===== config.mk =====
export PLATFORM = ihp-sg13g2
export DESIGN_NAME = hvrx_chan
export DESIGN_NICKNAME = d
export VERILOG_FILES = /design/src/rtl/hvrx_chan.sv
export SDC_FILE = /design/constraint.sdc
export NUM_CORES = 1
export LEC_CHECK = 0
export BUFFER_PORTS_ARGS = -buffer_cell sg13g2_buf_4
export CAP_MARGIN = 25
export CORE_MARGIN = 22
export CORE_UTILIZATION = 35
export CTS_BUF_LIST = sg13g2_buf_4
export CTS_CLUSTER_DIAMETER = 100
export DETAILED_ROUTE_END_ITERATION = 16
export GPL_TIMING_DRIVEN = 0
export MAX_ROUTING_LAYER = Metal4
export PLACE_DENSITY_LB_ADDON = 0.12
export SYNTH_ARGS = -nofsm -noshare
export SYNTH_HDL_FRONTEND = slang
export SYNTH_SLANG_ARGS = --single-unit

===== constraint.sdc =====
create_clock -name i_clk -period 1.3 [get_ports i_clk]
set_input_delay 0.195 -clock i_clk [delete_from_list [all_inputs] [get_ports i_clk]]
set_output_delay 0.195 -clock i_clk [all_outputs]
set_load 0.05 [all_outputs]

===== src/rtl/hvrx_chan.sv =====
// hvrx_chan: TMDS channel receiver with bitslip word alignment and a two-stage decoder.
// Define HVRX_STATS_EN to add o_slip_cnt, a saturating count of bitslip pulses.
module hvrx_chan #(
  parameter int LOCK_TOKENS  = 16,
  parameter int SEARCH_LIMIT = 4096,
  parameter int SLIP_WAIT    = 4
) (
  input  logic        i_clk,
  input  logic        i_rst_n,
  input  logic [9:0]  i_symbol,
  output logic        o_bitslip,
  output logic        o_locked,
  output logic        o_de,
  output logic [1:0]  o_ctl,
  output logic [7:0]  o_video
`ifdef HVRX_STATS_EN
  ,output logic [15:0] o_slip_cnt
`endif
);
  localparam int RW = $clog2(LOCK_TOKENS + 1);
  localparam int TW = $clog2(SEARCH_LIMIT + 1);
  localparam int WW = $clog2(SLIP_WAIT + 1);
  localparam logic [RW-1:0] RUN_MAX  = RW'(LOCK_TOKENS);
  localparam logic [TW-1:0] TMO_MAX  = TW'(SEARCH_LIMIT - 1);
  localparam logic [WW-1:0] WAIT_MAX = WW'(SLIP_WAIT - 1);
  localparam logic [9:0] T00 = 10'b1101010100;
  localparam logic [9:0] T01 = 10'b0010101011;
  localparam logic [9:0] T10 = 10'b0101010100;
  localparam logic [9:0] T11 = 10'b1010101011;

  typedef enum logic [1:0] {SEARCH, SLIP, WAIT, LOCKED} state_t;

  state_t state, state_nxt;
  logic [9:0] sym;
  logic [RW-1:0] run, run_nxt;
  logic [TW-1:0] tmo;
  logic [WW-1:0] wcnt;
  logic tok, hit, counting;
  logic [1:0] tok_val;
  logic [7:0] q, d;

  always_comb begin
    tok = sym inside {T00, T01, T10, T11};
    tok_val = {sym == T10 || sym == T11, sym == T01 || sym == T11};
    q = sym[9] ? ~sym[7:0] : sym[7:0];
    d = {sym[8] ? q[7:1] ^ q[6:0] : q[7:1] ~^ q[6:0], q[0]};
    run_nxt = tok ? (run == RUN_MAX ? RUN_MAX : run + 1'b1) : '0;
    hit = run_nxt == RUN_MAX;
    // lock wins over a coincident timeout in both searching and locked states
    state_nxt = state;
    case (state)
      SEARCH:  state_nxt = hit ? LOCKED : (tmo == TMO_MAX ? SLIP : SEARCH);
      SLIP:    state_nxt = WAIT;
      WAIT:    state_nxt = wcnt == WAIT_MAX ? SEARCH : WAIT;
      LOCKED:  state_nxt = !hit && tmo == TMO_MAX ? SEARCH : LOCKED;
      default: state_nxt = SEARCH;
    endcase
    counting = state == SEARCH || state == LOCKED;
  end

  always_ff @(posedge i_clk or negedge i_rst_n)
    if (!i_rst_n) begin
      sym       <= '0;
      state     <= SEARCH;
      run       <= '0;
      tmo       <= '0;
      wcnt      <= '0;
      o_bitslip <= 1'b0;
      o_locked  <= 1'b0;
      o_de      <= 1'b0;
      o_ctl     <= '0;
      o_video   <= '0;
    end else begin
      sym       <= i_symbol;
      state     <= state_nxt;
      o_bitslip <= state_nxt == SLIP;
      o_locked  <= state_nxt == LOCKED;
      run       <= counting && state_nxt != SLIP ? run_nxt : '0;
      tmo       <= counting && state_nxt == state && !hit ? tmo + 1'b1 : '0;
      wcnt      <= state == WAIT && state_nxt == WAIT ? wcnt + 1'b1 : '0;
      // decoded outputs are blanked in the same edge that lock is lost or not yet gained
      if (state_nxt != LOCKED) begin
        o_de    <= 1'b0;
        o_ctl   <= '0;
        o_video <= '0;
      end else if (tok) begin
        o_de    <= 1'b0;
        o_ctl   <= tok_val;
      end else begin
        o_de    <= 1'b1;
        o_video <= d;
      end
    end

`ifdef HVRX_STATS_EN
  always_ff @(posedge i_clk or negedge i_rst_n)
    if (!i_rst_n) o_slip_cnt <= '0;
    else if (state_nxt == SLIP && o_slip_cnt != 16'hFFFF) o_slip_cnt <= o_slip_cnt + 1'b1;
`endif
endmodule


==> results.md, run 1 <==
- Setup violators final: 0
- Setup Slack @ Placement: -0.255 ns
- Via-to-Cell Ratio: 5.87
- Hold Worst Slack: 0.0458 ns
- VDD IR max: 4.93 mV
- First-pass DRT Iterations: 4
- Clock sink count: 46
- Crit-path cells: nand2b_1 -> or4_1 -> mux2_1 -> buf_1 -> buf_2 -> nand2_1 -> a21oi_1
- Worst-path clk slew: 0.05 ns
- Drc violations: 0
- Full die area: 0.0221 mm2
- Root Buffer: buf_4
- Number of diodes: 0
- Worst path bufs/invs: 2
- Tightest Hold Check Type: input pin to flop
- Syn_nets: 211
- Top cell family by delay on the critical path: simple AND/OR/NAND/NOR gates
- CTS tree: done
- Yosys warnings: 1
- First-pass GRT wire length: 9770 um
- Gate Count Post-Synth: 199
- Min Clock Period, post-route: 1.21 ns
- DR vias: 1537
- Overall global routing resource usage: 5.64%
- WS Path Type: flop to flop
- Initial Utilization: 36.0%
- Routed Antenna Nets: 0
- NumNets Final: 274
- Final wirelength: 6040 um
- CTS buffer count: 9
- Pins Over Slew Limit: 0
- Fin. Hold Viols: 0
- Fin worst setup slack: 0.0861 ns
- Initial antenna violation count: 0
- Max Cap Viol: 0
- Outcome: finished clean
- Worst Path Arrival: 1.33 ns
- Die Span X: 149 um
- Gpl congestion: 0.619
- Required time of the critical path: 1.42 ns
- Least-Margin Pin Slew: 0.244 ns
- Register area share after synthesis: 58.8%
- Avg WL per Cell: 23.1 um
- DP HPWL: 4460 um
- Layout area overhead: 19.4%
- Crit path max fanout: 8
- Worst-skew pair later-pin latency: 0.23 ns
- Syn avg cell area: 19.2 um2
- Crit-path max cell delay: 0.23 ns
- Core Box Area: 0.0106 mm2
- Ys flop type: dfrbpq_1
- Remaining global-route overflow: 0
- Max Clock Freq: 824 MHz
- Leakage: 401 nW
- Clock buffer depth: 2
- CTS H-tree depth: 3
- Endpoint class of the critical path: flop
- Cell Pwr Density: 562 mW/mm2
- Largest net degree at the start of global routing: 9
- Slowest-stage cell, CP: dfrbpq_2
- Standard-cell rows: 27
- Port bufs: 24
- Die Ht: 149 um
- Number of fill cells in the layout: 654
- FF+latch count, synth: 46
- Synthesized area: 0.00383 mm2
- Power Total: 2.57 mW
- Synth cell types: 28
- Number of DRC markers in iteration 0: 80
- Share of cells above drive strength 1: 20.6%
- IO Count: 25
- Period Utilization, post-route: 93.4%
- Layout Skew: 0.00465 ns
- Slew headroom: 90.3%
- Utilization after layout: 43.0%
- Crit path launch type: flop
- Vias in the first global route: 1598
- Max-fanout violation count: 0
- Unrepaired setup endpoints after global routing: false
- N_taps: 0
-- kinds of logic (layout without fill, tap and decap cells) --
logic type	after synthesis	count (layout)	synth area share, %
AND/OR/NAND/NOR	89	89	20.5
XOR/XNOR	29	29	11.0
flip-flops	46	46	58.8
buffers and inverters	10	73	2.75
multiplexers	1	1	0.474
AO/OA/AOI/OAI	24	24	6.49
-- what timing repair did --
action	4_1_cts	5_1_grt
pin swaps	4	6
endpoints found under the setup margin	27	21
hold buffers	0	0
setup buffers	5	11
gates resized for setup	4	11
-- cells in the final DEF (no fill, tap or decap), drive strengths merged, types with 3 or more instances in the layout --
cell	instances
nor2	19
a21oi	18
nand2	26
inv	7
xnor2	12
dfrbpq	46
nand3	8
or4	3
xor2	17
buf	66
nand3b	3
nor4	3
nand2b	7
nand4	5
nor2b	5
nor3	7
-- report_power, final --
group          switching, mW  total [mW]  internal [mW]
clock network          0.307       0.567          0.259
registers             0.0111        1.91           1.90
logic                 0.0458      0.0941         0.0483
total                  0.364        2.57           2.21
-- registers in the layout (all words and copies together), names as in the netlist --
register and flops:
state 2, o_ctl 2, run 5, o_bitslip 1, tmo 13, wcnt 3, o_locked 1, o_de 1
sym 10, o_video 8
-- per-stage QoR --
stage,area (um2),TNS (ns),instances
6_report,4570,0,262
5_1_grt,4570,0,262
4_1_cts,4450,-0.000126,251
3_5_place_dp,4270,-4.11,235
3_3_place_gp,4180,-0.584,223
2_1_floorplan,3830,0,199
-- worst paths after layout --
check	cells past startpoint	endpoint	start	slack (ns)
worst min register to register	1	wcnt[2]$_DFF_PN0_	wcnt[2]$_DFF_PN0_	0.28
worst max register to register	7	o_video[5]$_DFFE_PN0P_	sym[8]$_DFF_PN0_	0.09
max in group asynchronous	3	tmo[12]$_DFF_PN0_	i_rst_n	0.62
min in group asynchronous	2	tmo[6]$_DFF_PN0_	i_rst_n	0.37
worst max-delay path	7	o_video[5]$_DFFE_PN0P_	sym[8]$_DFF_PN0_	0.09
worst min-delay path	1	sym[5]$_DFF_PN0_	i_symbol[5]	0.05
-- area by class of cell --
class | instances | area, um2 | share of cell area, %
Timing Repair Buffer | 52 | 579 | 12.7
Buffer | 5 | 78.0 | 1.71
Clock buffer | 9 | 131 | 2.86
Multi-Input combinational cell | 143 | 1490 | 32.6
Sequential cell | 46 | 2260 | 49.3
Clock inverter | 2 | 10.9 | 0.238
Inverter | 5 | 27.2 | 0.595
-- metal layers --
metal	up-vias	track usage [%]	wire length, um
Metal5	-	-	0
Metal4	0	0	24
Metal3	10	6.76	2820
Metal2	692	9.80	3190
Metal1	835	-	-
-- cell usage after synthesis, types with 2 or more instances --
library cell  number  area share [%]
a21oi_1           16             3.8
nand3_1            8             1.9
nor3_1             7             1.7
nor4_1             2            0.57
xor2_1            17             6.4
a21oi_2            2            0.76
nand2b_1           7             1.7
o21ai_1            2            0.47
xnor2_1           12             4.5
inv_1              5            0.71
buf_8              2             1.2
and2_1             2            0.47
dfrbpq_1          46              59
nor2_1            19             3.6
nor2b_1            5             1.2
or4_1              3             1.1
a221oi_1           2            0.76
nand2_1           26             4.9
nand3b_1           3            0.99
nand4_1            5             1.4
(Power assumes the default switching activity.)
==> inputs of run 2 (changes only) <==
--- a/config.mk
+++ b/config.mk
@@ -12,9 +12,10 @@
 export CTS_BUF_LIST = sg13g2_buf_4
 export CTS_CLUSTER_DIAMETER = 100
 export DETAILED_ROUTE_END_ITERATION = 16
+export GPL_ROUTABILITY_DRIVEN = 1
 export GPL_TIMING_DRIVEN = 0
 export MAX_ROUTING_LAYER = Metal4
-export PLACE_DENSITY_LB_ADDON = 0.12
+export PLACE_DENSITY = 0.64
 export SYNTH_ARGS = -nofsm -noshare
 export SYNTH_HDL_FRONTEND = slang
 export SYNTH_SLANG_ARGS = --single-unit
==> run 2 against run 1 <==
Sequential power about the same; clock skew down 0.00091 ns; maximum frequency is 1.3% lower; clock-buffer cell count is the same; largest power group unchanged; clock power is essentially flat; via count grew 0.26%; first-iteration DRC count is 21% lower; sequential share of layout area rose by 0.32 points; final area shrank 0.48%; cell count is 2.7% lower; wire length decreased by 2.1%; critical path type unchanged.
==> results.md, run 2 (synthesis gave the netlist of run 1 again) <==
- Leakage: 402 nW (about the same)
- Final TNS setup: 0 ns (unchanged)
- Root Buffer: buf_4
- Full die area: 0.0221 mm2 (unchanged)
- Cell Pwr Density: 565 mW/mm2 (+0.43%)
- Crit path launch type: flop
- Initial antenna violation count: 0 (unchanged)
- Largest Register: tmo
- First-pass GRT wire length: 9680 um (-0.88%)
- Max Cap Viol: 0 (unchanged)
- Standard-cell rows: 27 (unchanged)
- Sequential Power Share: 74.4% (about the same)
- Least-Margin Pin Slew: 0.237 ns (-0.00694 ns)
- Clock sink count: 46 (unchanged)
- Setup violators final: 0 (unchanged)
- Multi-input logic area: 0.00150 mm2 (+0.49%)
- Worst-path clk slew: 0.05 ns (about the same)
- Gpl congestion: 0.605 (-2.2%)
- Number of diodes: 0 (unchanged)
- Overall global routing resource usage: 5.48% (-0.16 points)
- Crit path max fanout: 8 (unchanged)
- Largest net degree at the start of global routing: 9 (unchanged)
- Max-fanout violation count: 0 (unchanged)
- Slew headroom: 90.5% (+0.28 points)
- CTS H-tree depth: 3 (unchanged)
- Worst-skew pair later-pin latency: 0.23 ns (about the same)
- Max Clock Freq: 813 MHz (-1.3%)
- Fin worst setup slack: 0.0702 ns (-0.0159 ns)
- Port bufs: 24 (unchanged)
- Min Clock Period, post-route: 1.23 ns (+0.0159 ns)
- Layout area overhead: 18.9%
- Final wirelength: 5920 um (-2.1%)
- Worst Path Arrival: 1.34 ns (about the same)
- N_taps: 0 (unchanged)
- Core Box Area: 0.0106 mm2 (unchanged)
- First-pass DRT Iterations: 4 (unchanged)
- Share of cells above drive strength 1: 22.7% (+2.1 points)
- Clock buffer depth: 2 (unchanged)
- Finished Layout Cells: 255 (-2.7%)
- Switching Share: 14.0% (-0.11 points)
- Number of DRC markers in iteration 0: 63 (-21%)
- Max reg flops: 13 (unchanged)
- Endpoint class of the critical path: flop
- Drc violations: 0 (unchanged)
- Via-to-Cell Ratio: 6.04 (+3.0%)
- Combinational Power Share: 3.6% (about the same)
- Die Ht: 149 um (unchanged)
- Cell internal pwr: 2.21 mW (about the same)
- Setup Slack @ Placement: -0.207 ns (+0.0484 ns)
- IO Count: 25 (unchanged)
- Hold-fix buffers, CTS: 0 (unchanged)
- Metal2 WL: 3190 um (-0.13%)
- Initial Utilization: 36.0% (unchanged)
- NumNets Final: 267 (-2.6%)
- Psw: 361 uW (-0.82%)
- Tightest Hold Check Type: input pin to flop
- VDD IR max: 3.44 mV (-30%)
- Period Utilization, post-route: 94.6% (+1.2 points)
- CTS buffer count: 9 (unchanged)
- Vias in the first global route: 1648 (+3.1%)
- Clock Power Share: 21.9% (about the same)
- DP HPWL: 4340 um (-2.6%)
- Commonest non-fill, non-tap cell in the layout: dfrbpq_1
- Avg WL per Cell: 23.2 um (+0.60%)
- Metal3 wire length: 2660 um (-5.9%)
- Required time of the critical path: 1.41 ns (about the same)
- Outcome: finished clean
- Layout Skew: 0.00374 ns (-0.000906 ns)
- DR vias: 1541 (+0.26%)
- Fin. Hold Viols: 0 (unchanged)
- Number of fill cells in the layout: 660 (+0.92%)
- Metal4 wire length: 69 um (+190%)
- Routed Antenna Nets: 0 (unchanged)
- Remaining global-route overflow: 0 (unchanged)
- Commonest non-fill, non-tap cells in the layout: 42 x dfrbpq_1, 35 x buf_4, 26 x nand2_1
- Placed Cells incl. Taps: 235 (unchanged)
- Pins Over Slew Limit: 0 (unchanged)
- WS Path Type: flop to flop
- Largest regs: tmo (13), sym (10), o_video (8)
- Seq. cell area: 0.00226 mm2 (+0.16%)
- CTS tree: done
- Die Span X: 149 um (unchanged)
[run 2: critical path, cell delays in order (launching register included)]
cell and delay [ns]:
dfrbpq_1 0.17, buf_4 0.09, nand3b_1 0.10, or4_1 0.25, o21ai_1 0.06, buf_2 0.12
a21oi_2 0.08, buf_8 0.09, buf_4 0.09, a21oi_1 0.06
[run 2: layout make-up]
class,instances,area share (%)
flip-flops and latches,46,49.7
multi-input cells,143,32.9
repair buffers,45,12.0
clock buffers,9,2.87
plain buffers,5,1.71
inverters,5,0.598
clock inverters,2,0.239
[run 2: layer usage]
layer / track usage [%] / vias up / part of all wire, %
Metal4: 0 / 0 / 1.2
Metal5: - / - / 0
Metal3: 6.62 / 17 / 45
Metal2: 9.46 / 695 / 54
Metal1: - / 829 / -
[run 2: per-stage QoR]
step                hold WS (ns)  cell area [um2]  total power [mW]  util (%)
finish                    0.0470             4550              2.57      42.8
global route              0.0205             4550              2.65      42.8
CTS                       0.0377             4450              2.59      41.9
detailed placement         0.265             4270              2.03      40.1
global placement           0.264             4180              2.02      39.3
floorplan                  0.227             3830              1.98         -
[run 2: repair_timing]
item                                    in CTS  in global routing
setup buffers                                5                  4
endpoints found under the setup margin      25                 20
resized for setup                            4                 17
pin swaps                                    3                  7
[run 2: worst paths after layout]
kind                                    from              endpoint  slack [ns]  cells past startpoint
setup / recovery            sym[4]$_DFF_PN0_  o_ctl[0]$_DFFE_PN0P_        0.07                      9
hold / removal                   i_symbol[3]      sym[3]$_DFF_PN0_        0.05                      1
setup reg to reg            sym[4]$_DFF_PN0_  o_ctl[0]$_DFFE_PN0P_        0.07                      9
hold reg to reg            wcnt[2]$_DFF_PN0_     wcnt[2]$_DFF_PN0_        0.27                      1
max in group asynchronous            i_rst_n    o_locked$_DFF_PN0_        0.68                      3
min in group asynchronous            i_rst_n      tmo[6]$_DFF_PN0_        0.29                      2
[run 2: power groups by stage]
stage          Sequential, mW  Combinational [mW]  Clock (mW)
5_1_grt                  1.91               0.103       0.635
6_report                 1.91              0.0937       0.564
3_3_place_gp             1.93              0.0848           0
4_1_cts                  1.91              0.0929       0.583
2_1_floorplan            1.93              0.0457           0
3_5_place_dp             1.93              0.0922           0
==> inputs of run 3 (changes only) <==
--- a/config.mk
+++ b/config.mk
@@ -16,6 +16,7 @@
 export GPL_TIMING_DRIVEN = 0
 export MAX_ROUTING_LAYER = Metal4
 export PLACE_DENSITY = 0.64
+export RECOVER_POWER = 25
 export SYNTH_ARGS = -nofsm -noshare
 export SYNTH_HDL_FRONTEND = slang
 export SYNTH_SLANG_ARGS = --single-unit
==> run 3 against run 2 <==
Clock skew hardly changed; total power is 0.11% lower; non-clock buffer count is the same; final area unchanged; utilization unchanged; clock power about the same; clock-buffer cell count unchanged; via count up 0.32%; critical path depth unchanged; first-iteration DRC count is the same; global-route usage unchanged; cell count did not move; largest cell class unchanged.
==> results.md, run 3 (synthesis gave the netlist of run 1 again) <==
- CTS buffer count: 9 (unchanged)
- Top cell by count, worst path: buf_4
- Clock sink count: 46 (unchanged)
- Overall global routing resource usage: 5.48% (unchanged)
- Utilization after layout: 42.8% (unchanged)
- Endpoint class of the critical path: flop
- Remaining global-route overflow: 0 (unchanged)
- DR vias: 1546 (+0.32%)
- Clock buffer depth: 2 (unchanged)
- Drc violations: 0 (unchanged)
- Largest regs: tmo (13), sym (10), o_video (8)
- Tightest Hold Check Type: input pin to flop
- WS Path Type: flop to flop
- N_taps: 0 (unchanged)
- Power Total: 2.57 mW (-0.11%)
- Core Box Area: 0.0106 mm2 (unchanged)
- Max reg flops: 13 (unchanged)
- Standard-cell rows: 27 (unchanged)
- Cell Pwr Density: 564 mW/mm2 (-0.11%)
- Area after DPL: 0.00427 mm2 (unchanged)
- Die Ht: 149 um (unchanged)
- Initial antenna violation count: 0 (unchanged)
- Fin. Hold Viols: 0 (unchanged)
- Hold Worst Slack: 0.176 ns (+0.129 ns)
- Max Clock Freq: 813 MHz (about the same)
- Period Utilization, post-route: 94.6% (about the same)
- Final Instance Area: 0.00455 mm2 (unchanged)
- Final TNS setup: 0 ns (unchanged)
- Gpl congestion: 0.605 (unchanged)
- Number of DRC markers in iteration 0: 63 (unchanged)
- Max Cap Viol: 0 (unchanged)
- Crit-path cells: buf_4 -> nand3b_1 -> or4_1 -> o21ai_1 -> buf_2 -> a21oi_2 -> buf_8 -> buf_4 -> a21oi_1
- Slowest-stage cell, CP: or4_1
- Share of cells above drive strength 1: 18.4% (-4.3 points)
- Worst r2r src: sym[4]$_DFF_PN0_
- Crit-path max cell delay: 0.25 ns (about the same)
- Worst-path clk slew: 0.05 ns (about the same)
- Setup violators final: 0 (unchanged)
- Commonest non-fill, non-tap cell in the layout: dfrbpq_1
- Full die area: 0.0221 mm2 (unchanged)
- Vias in the first global route: 1648 (unchanged)
- Worst path bufs/invs: 4 (unchanged)
- DP HPWL: 4340 um (unchanged)
- Layout Skew: 0.00362 ns (-0.000125 ns)
- CTS tree: done
- First-pass DRT Iterations: 4 (unchanged)
- VDD IR max: 4.59 mV (+33%)
- Outcome: finished clean
- Hold-fix buffers, CTS: 0 (unchanged)
- Crit path launch type: flop
- Least-Margin Pin Slew: 0.237 ns (+0.000000238 ns)
- Worst-skew pair later-pin latency: 0.23 ns (about the same)
- Routed Antenna Nets: 0 (unchanged)
- Final wirelength: 5890 um (-0.39%)
- Max-fanout violation count: 0 (unchanged)
- Root Buffer: buf_4
- Worst Path Arrival: 1.34 ns (about the same)
- Levels on crit path: 9 (unchanged)
- Worst Setup SP: sym[4]$_DFF_PN0_
- Top cell family by delay on the critical path: buffers and inverters
- Port bufs: 24 (unchanged)
- R2R depth: 9 (unchanged)
- NumNets Final: 267 (unchanged)
- Layout area overhead: 18.9% (unchanged)
- Min Clock Period, post-route: 1.23 ns (+0.000279 ns)
- Avg WL per Cell: 23.1 um (-0.39%)
- Hold Path Stages: 1 (unchanged)
- Required time of the critical path: 1.41 ns (about the same)
- Leakage: 400 nW (-0.41%)
- Initial Utilization: 36.0% (unchanged)
- CTS H-tree depth: 3 (unchanged)
- First-pass GRT wire length: 9680 um (unchanged)
- Die Span X: 149 um (unchanged)
- Worst Hold Launch: i_symbol[3]
- Slew headroom: 90.5% (unchanged)
- Largest net degree at the start of global routing: 9 (unchanged)
- Commonest non-fill, non-tap cells in the layout: 42 x dfrbpq_1, 26 x nand2_1, 24 x buf_4
- Largest Register: tmo
- Number of diodes: 0 (unchanged)
- Crit path max fanout: 8 (unchanged)
- IO Count: 25 (unchanged)
- Pins Over Slew Limit: 0 (unchanged)
- Via-to-Cell Ratio: 6.06 (+0.32%)
[run 3: changes by cell type in the layout (fill, tap and decap cells not counted), sizes merged]
cell / delta
dlygate4sd2: +11
buf: -11
[run 3: layer usage]
layer	up-vias	wire (um)	track usage, %
Metal5	-	0	-
Metal4	0	71	0
Metal1	828	-	-
Metal3	18	2640	6.62
Metal2	700	3190	9.46
[run 3: metrics by stage]
step,worst slack (ns),cells
floorplan,0.183,199
global placement,-0.000932,223
detailed placement,-0.207,235
CTS,0.00554,251
global route,-0.00751,255
finish,0.0699,255
[run 3: layout make-up]
| type | count | area (um2) |
|---|---|---|
| buffer | 5 | 78.0 |
| inverter | 5 | 27.2 |
| clock inverter | 2 | 10.9 |
| timing repair buffer | 45 | 546 |
| clock buffer | 9 | 131 |
| multi-input combinational | 143 | 1500 |
| fill | 660 | 6080 |
| sequential | 46 | 2260 |
[run 3: repair_timing]
item / in CTS / in global routing
gates resized for setup: 4 / 17
setup endpoints to repair: 25 / 20
pin swaps: 3 / 7
setup buffers: 5 / 4
gates cloned: 0 / 0
[run 3: path summary, 6_finish.rpt]
kind,end,slack [ns]
max,o_video[3]$_DFFE_PN0P_,0.07
max reg2reg,o_video[3]$_DFFE_PN0P_,0.07
min,sym[3]$_DFF_PN0_,0.18
min in group asynchronous,tmo[6]$_DFF_PN0_,0.42
min reg2reg,wcnt[2]$_DFF_PN0_,0.27
max in group asynchronous,o_locked$_DFF_PN0_,0.54
[run 3: power breakdown]
part	internal [mW]	switching [mW]
clock	0.259	0.305
combinational	0.0455	0.0453
sequential	1.90	0.0109
total	2.21	0.361
